===== config.mk =====
export PLATFORM = ihp-sg13g2
export DESIGN_NAME = uart_rx_fifo
export DESIGN_NICKNAME = d
export VERILOG_FILES = /design/src/rtl/uart_rx_fifo.sv
export SDC_FILE = /design/constraint.sdc
export NUM_CORES = 1
export LEC_CHECK = 0
export BUFFER_PORTS_ARGS = -buffer_cell sg13g2_buf_2
export CAP_MARGIN = 10
export CORE_UTILIZATION = 65
export CTS_CLUSTER_DIAMETER = 80
export DETAILED_ROUTE_END_ITERATION = 6
export PLACE_DENSITY = 0.85
export SYNTH_ARGS = -nofsm -noshare
export SYNTH_HDL_FRONTEND = slang
export SYNTH_SLANG_ARGS = --single-unit

===== constraint.sdc =====
create_clock -name clk -period 5.2 [get_ports clk]
set_input_delay 1.04 -clock clk [delete_from_list [all_inputs] [get_ports clk]]
set_output_delay 1.04 -clock clk [all_outputs]
set_load 0.02 [all_outputs]

===== src/rtl/uart_rx_fifo.sv =====
// uart_rx_fifo
//   Receive-side buffer behind an 8N1 UART receiver. It takes each finished
//   byte through the receiver's rx_done/rx_read handshake and stores it in a
//   power-of-two FIFO. The bytes leave as a valid/ready stream. The block
//   also reports bytes dropped while the FIFO was full, and raises a pulse
//   once the line has been idle for a set time after the last byte.
//
// Ports
//   clk, rst        clock; synchronous active-low reset
//   rx_done/rx_byte receiver byte-ready level flag and its data
//   rx_read         registered one-cycle acknowledge back to the receiver
//   out_valid/out_data/out_ready
//                   consumer stream; out_data reads 0 while the FIFO is empty
//   level           current FIFO occupancy, 0..DEPTH
//   overrun         sticky flag, set when a byte is dropped on a full FIFO
//   drop_count      number of dropped bytes, saturating at 255
//   clr_overrun     clears overrun and drop_count
//   idle_cycles     idle timeout in clk cycles; 0 turns the timer off
//   idle_pulse      one-cycle pulse, idle_cycles cycles after the last capture
module uart_rx_fifo #(
   parameter int DEPTH = 16,
   parameter int CW    = $clog2(DEPTH) + 1
) (
   input  logic          clk,
   input  logic          rst,
   input  logic          rx_done,
   input  logic [7:0]    rx_byte,
   output logic          rx_read,
   output logic          out_valid,
   output logic [7:0]    out_data,
   input  logic          out_ready,
   output logic [CW-1:0] level,
   output logic          overrun,
   output logic [7:0]    drop_count,
   input  logic          clr_overrun,
   input  logic [23:0]   idle_cycles,
   output logic          idle_pulse
);

   localparam int AW = $clog2(DEPTH);

   localparam logic [1:0] WAIT_DONE = 2'd0;
   localparam logic [1:0] ACK       = 2'd1;
   localparam logic [1:0] CLEAR     = 2'd2;

   localparam logic [CW-1:0] FULL_LEVEL = CW'(DEPTH);

   logic [1:0]    state;
   logic [1:0]    state_nxt;
   logic [7:0]    mem [DEPTH];
   logic [AW-1:0] wr_ptr;
   logic [AW-1:0] rd_ptr;
   logic          capture;
   logic          push;
   logic          pop;
   logic          drop;
   logic [23:0]   idle_timer;
   logic          idle_armed;

   // Capture FSM
   assign capture = (state == WAIT_DONE) && rx_done;

   always_comb begin
      state_nxt = state;
      case (state)
         WAIT_DONE: if (rx_done)  state_nxt = ACK;
         ACK:                     state_nxt = CLEAR;
         CLEAR:     if (!rx_done) state_nxt = WAIT_DONE;
         default:                 state_nxt = WAIT_DONE;
      endcase
   end

   always_ff @(posedge clk) begin
      if (!rst) begin
         state   <= WAIT_DONE;
         rx_read <= 1'b0;
      end else begin
         state   <= state_nxt;
         rx_read <= capture;
      end
   end

   // FIFO. A full FIFO still accepts a byte when a pop frees a slot in the same cycle.
   assign out_valid = (level != '0);
   assign out_data  = out_valid ? mem[rd_ptr] : '0;
   assign pop       = out_valid && out_ready;
   assign push      = capture && ((level != FULL_LEVEL) || pop);
   assign drop      = capture && !push;

   always_ff @(posedge clk) begin
      if (rst && push) mem[wr_ptr] <= rx_byte;
   end

   always_ff @(posedge clk) begin
      if (!rst) begin
         wr_ptr <= '0;
         rd_ptr <= '0;
         level  <= '0;
      end else begin
         if (push) wr_ptr <= wr_ptr + 1'b1;
         if (pop)  rd_ptr <= rd_ptr + 1'b1;
         case ({push, pop})
            2'b10:   level <= level + 1'b1;
            2'b01:   level <= level - 1'b1;
            default: level <= level;
         endcase
      end
   end

   // Overrun tracking. A drop in the same cycle as a clear restarts the count at 1.
   always_ff @(posedge clk) begin
      if (!rst) begin
         overrun    <= 1'b0;
         drop_count <= '0;
      end else if (drop) begin
         overrun <= 1'b1;
         if (clr_overrun)
            drop_count <= 8'd1;
         else if (drop_count != 8'hFF)
            drop_count <= drop_count + 8'd1;
      end else if (clr_overrun) begin
         overrun    <= 1'b0;
         drop_count <= '0;
      end
   end

   // Idle timer. It restarts on every capture. The pulse fires when the timer
   // reaches idle_cycles-1, which is idle_cycles cycles after the capture cycle.
   assign idle_pulse = idle_armed && (idle_cycles != '0) &&
                       (idle_timer == idle_cycles - 24'd1);

   always_ff @(posedge clk) begin
      if (!rst) begin
         idle_timer <= '0;
         idle_armed <= 1'b0;
      end else if (capture) begin
         idle_timer <= '0;
         idle_armed <= 1'b1;
      end else if (idle_cycles == '0) begin
         idle_timer <= '0;
      end else if (idle_pulse) begin
         idle_timer <= '0;
         idle_armed <= 1'b0;
      end else if (idle_armed) begin
         idle_timer <= idle_timer + 24'd1;
      end
   end

endmodule


==> flow_summary.yaml, run 1 <==
global_routing:
  grt_pass1_wl_mm: 47.84
  via_count_of_the_first_global_routing_pass: 7007
  global_route.overflow_total: 0
  number_of_antenna_violations_at_the_first_check_in_global_routing: 0
  grt.total_usage_pct: 10.42
  maximum_number_of_pins_on_one_net_before_global_route_repair: 17
timing:
  rsz0062_at_grt: "false"
  tightestPinTransition_ns: 1.042
  period_minus_slack_ns: 3.544
  count_of_endpoints_failing_setup_in_the_final_report: 0
  min_period_over_period_pct: 68.16
  max-slew-margin-rel_pct: 58.43
  fin_setup_tns_ns: 0
  max_fclk_mhz: 282.2
  final_hold_vio_count: 0
  pins_over_their_fanout_limit: 1
  finalClockSkew_ns: 0.005570
  timing_max_transition_violations_final: 0
final_layout:
  post_route_cells_drive_above_1_share_pct: 12.92
  layout.nets: 1120
  fin_area_um2: 20620
  diodes: 0
  final_cell_count_no_fill: 1091
  area_growth_pct: 16.77
  final_core_utilization_pct: 77.27
placed_design:
  portBuffers: 61
  placedCellCount: 1032
  post_dp_cell_area_um2: 19060
  gp_routability_congestion: 0.4657
  hpwlAfterDp_mm: 21.05
floorplan:
  die_width_um: 199.8
  design.portCount: 62
  floorplan.core_area_um2: 26680
  floorplan.die.height_um: 199.8
  die_area_um2: 39930
  num_tap_cells: 0
  effective_utilization_at_floorplan_pct: 66.18
  rows: 43
setup_path:
  worst-path-max-fanout: 7
  r2r_start: "level[0]$_SDFFE_PN0P_"
  cp_cell_sequence: "buf_2 > nor3_2 > nand4_1 > or4_1 > nand4_1 > nand4_1 > nand2b_1 > nor4_1 > buf_2"
  criticalPathCategory: "in2out"
  worstRegToRegCells: 6
  critPathCaptureType: "primary output"
  setup.worst_path.start_class: "input pin"
  critical-path-slowest-cell: "nand4_1"
  ff2ff_setup_slack_ns: 2.92
  worst_r2r_endpoint: "mem[15][4]$_DFFE_PP_"
  critical_path.max_stage_delay_ns: 0.33
  setup.worst_path.start: "idle_cycles[0]"
  timing.critical_path.mode_cell: "nand4_1"
  wp_data_arrival_ns: 2.50
  worstPathRequired_ns: 4.16
synthesis:
  syn-cell-area_um2: 17660
  synth_top_area_share_pct: 50.49
  synth.most_common_cell: "dfrbpq_1"
  synthCells: 840
  yosys.cell_types.count: 37
  post_synth_most_frequent_cells: "dfrbpq_1, mux2_1, buf_1, nor2_1, xnor2_1"
  yosysSeqAreaShare_pct: 50.49
  synth.top_cells.by_area: "dfrbpq_1, mux2_1, mux4_1"
  synth.ff_latch_count: 182
  ys_dominant_reg_cell: "dfrbpq_1"
  netlist.top_cell.by_area: "dfrbpq_1"
  ys.warnings.count: 1
  syn-mean-instance-area_um2: 21.02
clock_tree:
  cts_tree: "built"
  cts_max_level: 5
  tritoncts.num_buffers: 49
  cts_hold_repair.buffers: 0
  total_setup_buffers_inserted_after_cts: 0
  clk_root_buffer_cell: "buf_8"
  total_number_of_clock_tree_sinks: 182
  longest_clk_path_bufs: 3
  cts.repair.resized: 0
  worst_setup_hold_path_clk_slew_ns: 0.03
  insertion_delay_ns: 0.37
routing:
  first_pass_iters: 4
  drt_wirelength_mm: 30.32
  avgRoutedWirePerCell_um: 27.79
  number_of_drc_violations_after_detailed_routing_iteration_0: 300
  metal3_wirelength_mm: 12.94
  wl_metal2_mm: 16.20
  postRouteAntennaNets: 0
  metal4WireLength_mm: 1.133
  via_count: 6578
  viasPerCell: 6.029
  detail_route.drc_violations: 0
power:
  power.sequential.fraction_pct: 53.4
  max-vdd-ir-drop_mv: 2.429
  p_int_uw: 3226
  p_sw_share_pct: 18.42
  power.density_cell_area_nw_per_um2: 191.8
  p_comb_share_pct: 12.2
  net-switching-power_uw: 728.6
  power_leakage_uw: 0.5181
  p_clk_share_pct: 34.4
min_path:
  path_class_of_the_lowest_slack_min_delay_path: "reg2reg"
  origin_of_the_worst_min_delay_path: "overrun$_SDFFE_PN0P_"
  min_delay_worst_endpoint: "overrun$_SDFFE_PN0P_"
  min_path_cells: 2
run:
  cap_violations: 0
status:
  failed_checks: "max-fanout violations"
  status: "complete, but fails checks"
## routing by layer
| layer | global-route usage (%) | part of all wire, % | vias to the layer above |
|---|---|---|---|
| Metal5 | 0 | 0.13 | - |
| Metal4 | 0.4994 | 3.7 | 4 |
| Metal3 | 16.08 | 43 | 143 |
| Metal2 | 26.16 | 53 | 2976 |
| Metal1 | - | - | 3455 |
## layout by cell type, fill, tap and decap left out, types with 30 or more instances in the layout
| cell | instances |
|---|---|
| buf_1 | 37 |
| nand2_1 | 36 |
| buf_2 | 61 |
| dfrbpq_1 | 182 |
| inv_1 | 34 |
| xnor2_1 | 39 |
| mux4_1 | 36 |
| buf_8 | 33 |
| mux2_1 | 135 |
| nor2_1 | 50 |
| tiehi | 182 |
| nand3_1 | 30 |
## through the flow
| stage | worst slack, ns | power [uW] | hold WS, ns |
|---|---|---|---|
| final | 1.656 | 3955 | 0.3059 |
| after CTS | 1.664 | 3965 | 0.3070 |
| after detailed placement | 1.672 | 2607 | 0.2976 |
| after global placement | 1.676 | 2598 | 0.2968 |
| after global routing | 1.459 | 4079 | 0.3144 |
| after floorplan | 1.810 | 2468 | 0.2931 |
## power by group through the flow
stage	clock [uW]	sequential [uW]	combinational, uW
after CTS	1370	2110	486
after floorplan	0	2110	358
after global placement	0	2120	474
after detailed placement	0	2130	479
final	1360	2110	483
after global routing	1430	2120	527
## kinds of logic (layout without fill, tap and decap cells)
family | after synthesis | after routing | synth area share [%]
muxes | 173 | 173 | 21.87
DFF | 182 | 182 | 50.49
other | 1 | 182 | 0.04110
and+or+nand+nor | 264 | 264 | 14.82
AOI/OAI and AO/OA | 49 | 49 | 2.958
xor gates and xnor gates | 60 | 60 | 4.932
buffers and inverters | 111 | 181 | 4.891
## sequential cells by signal, indices dropped and copies added, names as in the netlist, 2 cells and up, named ones only
name and flops:
idle_timer 24, rd_ptr 4, drop_count 8, mem 128
wr_ptr 4, state 2, level 5
## area by class of cell
cell class,count,area (um^2)
clock buffers,49,1504
clock inverters,10,54.43
tie cells,182,1321
inverters,24,130.6
multi-input cells,546,7871
fillers,1026,6064
repair buffers,98,821.9
flip-flops and latches,182,8916
## worst max-delay path by stage
stage | to | slack, ns
final | idle_pulse | 1.66
after global routing | idle_pulse | 1.46
after CTS | idle_pulse | 1.66
after detailed placement | idle_pulse | 1.67
after global placement | idle_pulse | 1.68
after floorplan | idle_pulse | 1.81
## critical path, delay by kind of cell
family | cells | cell delay [ns]
and+or+nand+nor | 7 | 1.23
buffers and inverters | 2 | 0.24
No activity file was read; power rests on OpenSTA's default activity.
==> inputs of run 2 (changes only) <==
- ABC_AREA: not set -> 1
- CORE_UTILIZATION: 65 -> 55
- PLACE_DENSITY: 0.85 -> 0.77
- clock period: 5.2 -> 3.05 ns (I/O delays scaled with it)
==> flow_summary.yaml, run 2 <==
placed_design:
  gp_routability_congestion: 0.5129
  placedCellCount: 1452
  hpwlAfterDp_mm: 23.48
  portBuffers: 61
final_layout:
  area_growth_pct: 21.33
  leading_cell_types_in_the_layout_fill_and_taps_excluded: "nand2_1, o21ai_1, dfrbpq_1, tiehi, inv_1"
  diodes: 0
  largest_register_ffs: 128
  layout_commonest_cell: "nand2_1"
  final_cell_count_no_fill: 1518
  largest_register: "mem"
  post_route_cells_drive_above_1_share_pct: 9.881
  layout.nets: 1547
  final_core_utilization_pct: 68.54
  largest_registers: "mem: 128 flops, idle_timer: 24 flops, drop_count: 8 flops"
synthesis:
  ys_dominant_reg_cell: "dfrbpq_1"
  yosys.cell_types.count: 27
  synthCells: 1186
  post_synth_most_frequent_cells: "nand2_1, o21ai_1, dfrbpq_1, inv_1, a21oi_1"
  syn-mean-instance-area_um2: 14.67
  synth_top_area_share_pct: 51.25
  netlist.top_cell.by_area: "dfrbpq_1"
  syn-cell-area_um2: 17400
  synth.top_cells.by_area: "dfrbpq_1, o21ai_1, nand2_1"
  yosysSeqAreaShare_pct: 51.25
  ys.warnings.count: 1
  synth.ff_latch_count: 182
  synth.most_common_cell: "nand2_1"
setup_path:
  path_delay_family: "simple AND/OR/NAND/NOR gates"
  worst_r2r_endpoint: "idle_timer[21]$_SDFFE_PP0P_"
  cp_cell_sequence: "buf_16 > nor2_2 > nand3_1 > nor2_2 > nand3_1 > buf_4 > nor2_2 > nand4_1 > nor2_2 > nand3_1 > nand2_1 > nand2_2 > xnor2_1 > inv_1 > nand3_1 > nor2_2 > buf_8"
  wp_data_arrival_ns: 2.40
  r2r_start: "idle_timer[1]$_SDFFE_PP0P_"
  critical-path-slowest-cell: "nand4_1"
  critical_path_buffer_and_inverter_count: 4
  worstRegToRegCells: 17
  ff2ff_setup_slack_ns: 0.77
  criticalPathCategory: "in2out"
  timing.critical_path.mode_cell: "nor2_2"
  worstPathRequired_ns: 2.44
  setup.worst_path.start_class: "input pin"
  worst-path-stages: 17
  critical_path.max_stage_delay_ns: 0.20
  worst-path-max-fanout: 5
  critPathCaptureType: "primary output"
power:
  p_clk_share_pct: 33.8
  power.density_cell_area_nw_per_um2: 324.8
  p_int_uw: 5413
  max-vdd-ir-drop_mv: 6.276
  p_comb_share_pct: 14.0
  net-switching-power_uw: 1443
  p_sw_share_pct: 21.04
  power_leakage_uw: 0.7112
  power.sequential.fraction_pct: 52.2
global_routing:
  grt_pass1_wl_mm: 49.85
  grt.total_usage_pct: 9.221
  via_count_of_the_first_global_routing_pass: 8272
  maximum_number_of_pins_on_one_net_before_global_route_repair: 17
  global_route.overflow_total: 0
  number_of_antenna_violations_at_the_first_check_in_global_routing: 0
min_path:
  path_class_of_the_lowest_slack_min_delay_path: "reg2reg"
  origin_of_the_worst_min_delay_path: "mem[4][7]$_DFFE_PP_"
  min_delay_worst_endpoint: "mem[4][7]$_DFFE_PP_"
  min_path_cells: 2
floorplan:
  die_width_um: 212.9
  floorplan.core_area_um2: 30800
  rows: 46
  floorplan.die.height_um: 212.9
  num_tap_cells: 0
  die_area_um2: 45310
  effective_utilization_at_floorplan_pct: 56.49
  design.portCount: 62
timing:
  final_hold_vio_count: 0
  pins_over_their_fanout_limit: 1
  period_minus_slack_ns: 3.007
  rsz0062_at_grt: "true"
  finalClockSkew_ns: 0.003442
  timing_max_transition_violations_final: 0
  max-slew-margin-rel_pct: 81.00
  min_period_over_period_pct: 98.58
  count_of_endpoints_failing_setup_in_the_final_report: 0
  max_fclk_mhz: 332.6
  tightestPinTransition_ns: 0.4763
routing:
  detail_route.drc_violations: 0
  first_pass_iters: 4
  viasPerCell: 5.514
  via_count: 8371
  number_of_drc_violations_after_detailed_routing_iteration_0: 376
  postRouteAntennaNets: 0
  avgRoutedWirePerCell_um: 20.28
  drt_wirelength_mm: 30.78
clock_tree:
  cts_tree: "built"
  insertion_delay_ns: 0.37
  total_number_of_clock_tree_sinks: 182
  longest_clk_path_bufs: 3
  clk_root_buffer_cell: "buf_8"
  worst_setup_hold_path_clk_slew_ns: 0.03
  tritoncts.num_buffers: 49
  cts_hold_repair.buffers: 0
  cts_max_level: 5
status:
  status: "complete, but fails checks"
  failed_checks: "max-fanout violations"
run:
  cap_violations: 0
## run 2: cell types whose count changed after synthesis, sizes merged, moves of 14 or more
cell / change
a21oi: +67
inv: +113
o21ai: +201
nand3: +30
mux2: -137
mux4: -36
xor2: -19
buf: -17
a21o: +14
nand2: +202
## run 2: repair_timing
action                                  in CTS  in global routing
gates resized for setup                      0                  9
setup buffers                                0                  7
endpoints found under the setup margin       0                  1
## run 2: metal layers
metal	part of all wire [%]	global-route usage, %	wire length (um)
Metal2	55	23.62	16950
Metal4	3.0	0.1659	924
Metal5	0	0	0
Metal3	42	14.11	12910
## run 2: worst max-delay path by stage
stage            endpoint      startpoint  slack [ns]
2_1_floorplan  idle_pulse  idle_cycles[0]        0.29
3_3_place_gp   idle_pulse  idle_cycles[1]        0.17
3_5_place_dp   idle_pulse  idle_cycles[1]        0.08
4_1_cts        idle_pulse  idle_cycles[1]        0.08
5_1_grt        idle_pulse  idle_cycles[1]       -0.14
6_report       idle_pulse  idle_cycles[1]        0.04
## run 2: cell families (layout without fill, tap and decap cells)
group | Yosys count | after routing | synth area share (%)
compound gates | 320 | 320 | 17.21
xor+xnor | 38 | 38 | 3.170
other cells | 1 | 182 | 0.04171
buf+inv | 207 | 358 | 7.404
simple gates | 438 | 438 | 20.93
flops | 182 | 182 | 51.25
## run 2: worst register-to-register path, stage delays in order (launching register included)
cell and delay, ns:
dfrbpq_1 0.23, nand3_1 0.11, nor2_2 0.13, nand3_1 0.20
nor2_1 0.15, nand2_2 0.12, nor3_1 0.16, nand2_1 0.14
nor2_2 0.09, nand2_1 0.12, nor2_2 0.10, nand2_1 0.09
inv_1 0.06, nand3_1 0.14, nand2b_1 0.12, nand2_1 0.04
nand2_1 0.06, nor3_2 0.08
## run 2: power groups by stage
stage	Sequential, uW	Combinational (uW)	Clock [uW]
finish	3580	960	2320
global route	3590	1070	2450
CTS	3580	952	2350
detailed placement	3610	947	0
global placement	3600	928	0
floorplan	3600	632	0
## run 2: cell type report
class	instances	area (um^2)
clock inverter	10	54.43
multi-input combinational	796	7198
fill	1536	9689
clock buffer	49	1504
tie	182	1321
inverter	137	747.5
timing repair buffer	162	1368
sequential	182	8916
## run 2: through the flow
step	power (uW)	hold WS, ns	area (um^2)	setup WS, ns	TNS [ns]
CTS	6879	0.2900	20970	0.08191	0
floorplan	4227	0.2572	18710	0.2922	0
detailed placement	4556	0.2818	19410	0.08485	0
finish	6856	0.2867	21110	0.04319	0
global route	7116	0.3021	21110	-0.1411	-0.1411
global placement	4531	0.2735	19410	0.1690	0
==> inputs of run 3 (changes only) <==
- CORE_UTILIZATION: 55 -> 56
- CTS_BUF_LIST: not set -> sg13g2_buf_4 sg13g2_buf_8
- PLACE_DENSITY: 0.77 -> 0.78
==> flow_summary.yaml, run 3 (same netlist as run 2, synthesis figures left out) <==
global_routing:
  maximum_number_of_pins_on_one_net_before_global_route_repair: 17
  via_count_of_the_first_global_routing_pass: 8327
  global_route.overflow_total: 0
  number_of_antenna_violations_at_the_first_check_in_global_routing: 0
  grt_pass1_wl_mm: 51.20
  grt.total_usage_pct: 9.616
floorplan:
  floorplan.core_area_um2: 30550
  rows: 46
  num_tap_cells: 0
  floorplan.die.height_um: 211.3
  effective_utilization_at_floorplan_pct: 56.96
  die_width_um: 211.3
  die_area_um2: 44630
  design.portCount: 62
routing:
  drt_wirelength_mm: 31.76
  number_of_drc_violations_after_detailed_routing_iteration_0: 430
  viasPerCell: 5.548
  avgRoutedWirePerCell_um: 21.05
  detail_route.drc_violations: 0
  first_pass_iters: 5
  via_count: 8372
  postRouteAntennaNets: 0
final_layout:
  diodes: 0
  layout_commonest_cell: "nand2_1"
  final_core_utilization_pct: 67.47
  largest_registers: "mem: 128 flops, idle_timer: 24 flops, drop_count: 8 flops"
  leading_cell_types_in_the_layout_fill_and_taps_excluded: "nand2_1, o21ai_1, dfrbpq_1, tiehi, inv_1"
  post_route_cells_drive_above_1_share_pct: 9.543
  largest_register_ffs: 128
  largest_register: "mem"
  area_growth_pct: 18.46
  final_cell_count_no_fill: 1509
  layout.nets: 1538
  fin_area_um2: 20610
setup_path:
  wp_data_arrival_ns: 2.29
  criticalPathCategory: "in2out"
  setup.worst_path.start: "idle_cycles[1]"
  critical_path_endpoint: "idle_pulse"
  setup.worst_path.start_class: "input pin"
  worstPathRequired_ns: 2.44
  ff2ff_setup_slack_ns: 0.72
  r2r_start: "idle_timer[0]$_SDFFE_PP0P_"
  critPathCaptureType: "primary output"
  worstRegToRegCells: 17
  worst_r2r_endpoint: "idle_timer[21]$_SDFFE_PP0P_"
  worst-path-max-fanout: 5
timing:
  fin_setup_tns_ns: 0
  max-slew-margin-rel_pct: 80.88
  rsz0062_at_grt: "true"
  final_hold_vio_count: 0
  pins_over_their_fanout_limit: 1
  count_of_endpoints_failing_setup_in_the_final_report: 0
  finalClockSkew_ns: 0.005722
  min_period_over_period_pct: 95.11
  tightestPinTransition_ns: 0.4795
  max_fclk_mhz: 344.7
  period_minus_slack_ns: 2.901
  timing_max_transition_violations_final: 0
clock_tree:
  tritoncts.num_buffers: 49
  longest_clk_path_bufs: 3
  cts_max_level: 5
  cts_hold_repair.buffers: 0
  total_setup_buffers_inserted_after_cts: 0
  cts.repair.resized: 0
  insertion_delay_ns: 0.31
  clk_root_buffer_cell: "buf_8"
  total_number_of_clock_tree_sinks: 182
  cts_tree: "built"
  worst_setup_hold_path_clk_slew_ns: 0.03
placed_design:
  hpwlAfterDp_mm: 24.36
  portBuffers: 61
  placedCellCount: 1450
  gp_routability_congestion: 0.5203
  post_dp_cell_area_um2: 19400
power:
  max-vdd-ir-drop_mv: 5.587
  finalPower_uw: 6442
  power.density_cell_area_nw_per_um2: 312.6
  power_leakage_uw: 0.7122
status:
  status: "complete, but fails checks"
  failed_checks: "max-fanout violations"
run:
  cap_violations: 0
min_path:
  path_class_of_the_lowest_slack_min_delay_path: "reg2reg"
run 3: metal layers:
layer	wire length, um	share of wire [%]	global-route usage, %	vias up
Metal1	-	-	-	4472
Metal2	17380	55	25.28	3692
Metal3	13110	41	14.17	208
Metal4	1275	4.0	0.2781	0
Metal5	0	0	0	-
run 3: worst min-delay path by stage:
stage	startpoint	endpoint	slack, ns	cells after the start
3_5_place_dp	mem[2][0]$_DFFE_PP_	mem[2][0]$_DFFE_PP_	0.28	2
5_1_grt	mem[1][4]$_DFFE_PP_	mem[1][4]$_DFFE_PP_	0.30	2
4_1_cts	state[1]$_SDFFE_PN0P_	state[1]$_SDFFE_PN0P_	0.29	1
3_3_place_gp	rd_ptr[3]$_SDFFE_PN0P_	flip-flop	0.27	1
2_1_floorplan	rd_ptr[3]$_SDFFE_PN0P_	flip-flop	0.26	1
6_report	mem[2][0]$_DFFE_PP_	mem[2][0]$_DFFE_PP_	0.29	2
run 3: power by group:
group | internal [uW] | switching (uW) | total, uW
combinational | 340 | 631 | 971
sequential | 3500 | 78.4 | 3580
clock | 1190 | 705 | 1890
run 3: cell type report:
cell class	count	area, um^2
Fill cell	1561	9937
Sequential cell	182	8916
Multi-Input combinational cell	796	7190
Tie cell	182	1321
Timing Repair Buffer	153	1227
Clock buffer	49	1156
Inverter	137	745.7
Clock inverter	10	54.43
run 3: per-stage QoR:
stage / hold WS (ns) / setup WS [ns]
2_1_floorplan: 0.2572 / 0.2922
3_3_place_gp: 0.2744 / 0.1746
3_5_place_dp: 0.2818 / 0.1333
4_1_cts: 0.2900 / 0.1279
5_1_grt: 0.2984 / -0.06759
6_report: 0.2874 / 0.1492
run 3: critical path, stage by stage:
cell	delay, ns
buf_2	0.08
nor2_2	0.09
nand3_1	0.14
nor2_2	0.09
nand3_1	0.14
nor2_2	0.12
nand4_1	0.18
nor2_2	0.17
nand3_1	0.13
nand2_1	0.08
nor2_1	0.04
nor2_1	0.09
nand3b_1	0.14
nor2_2	0.08
buf_2	0.11
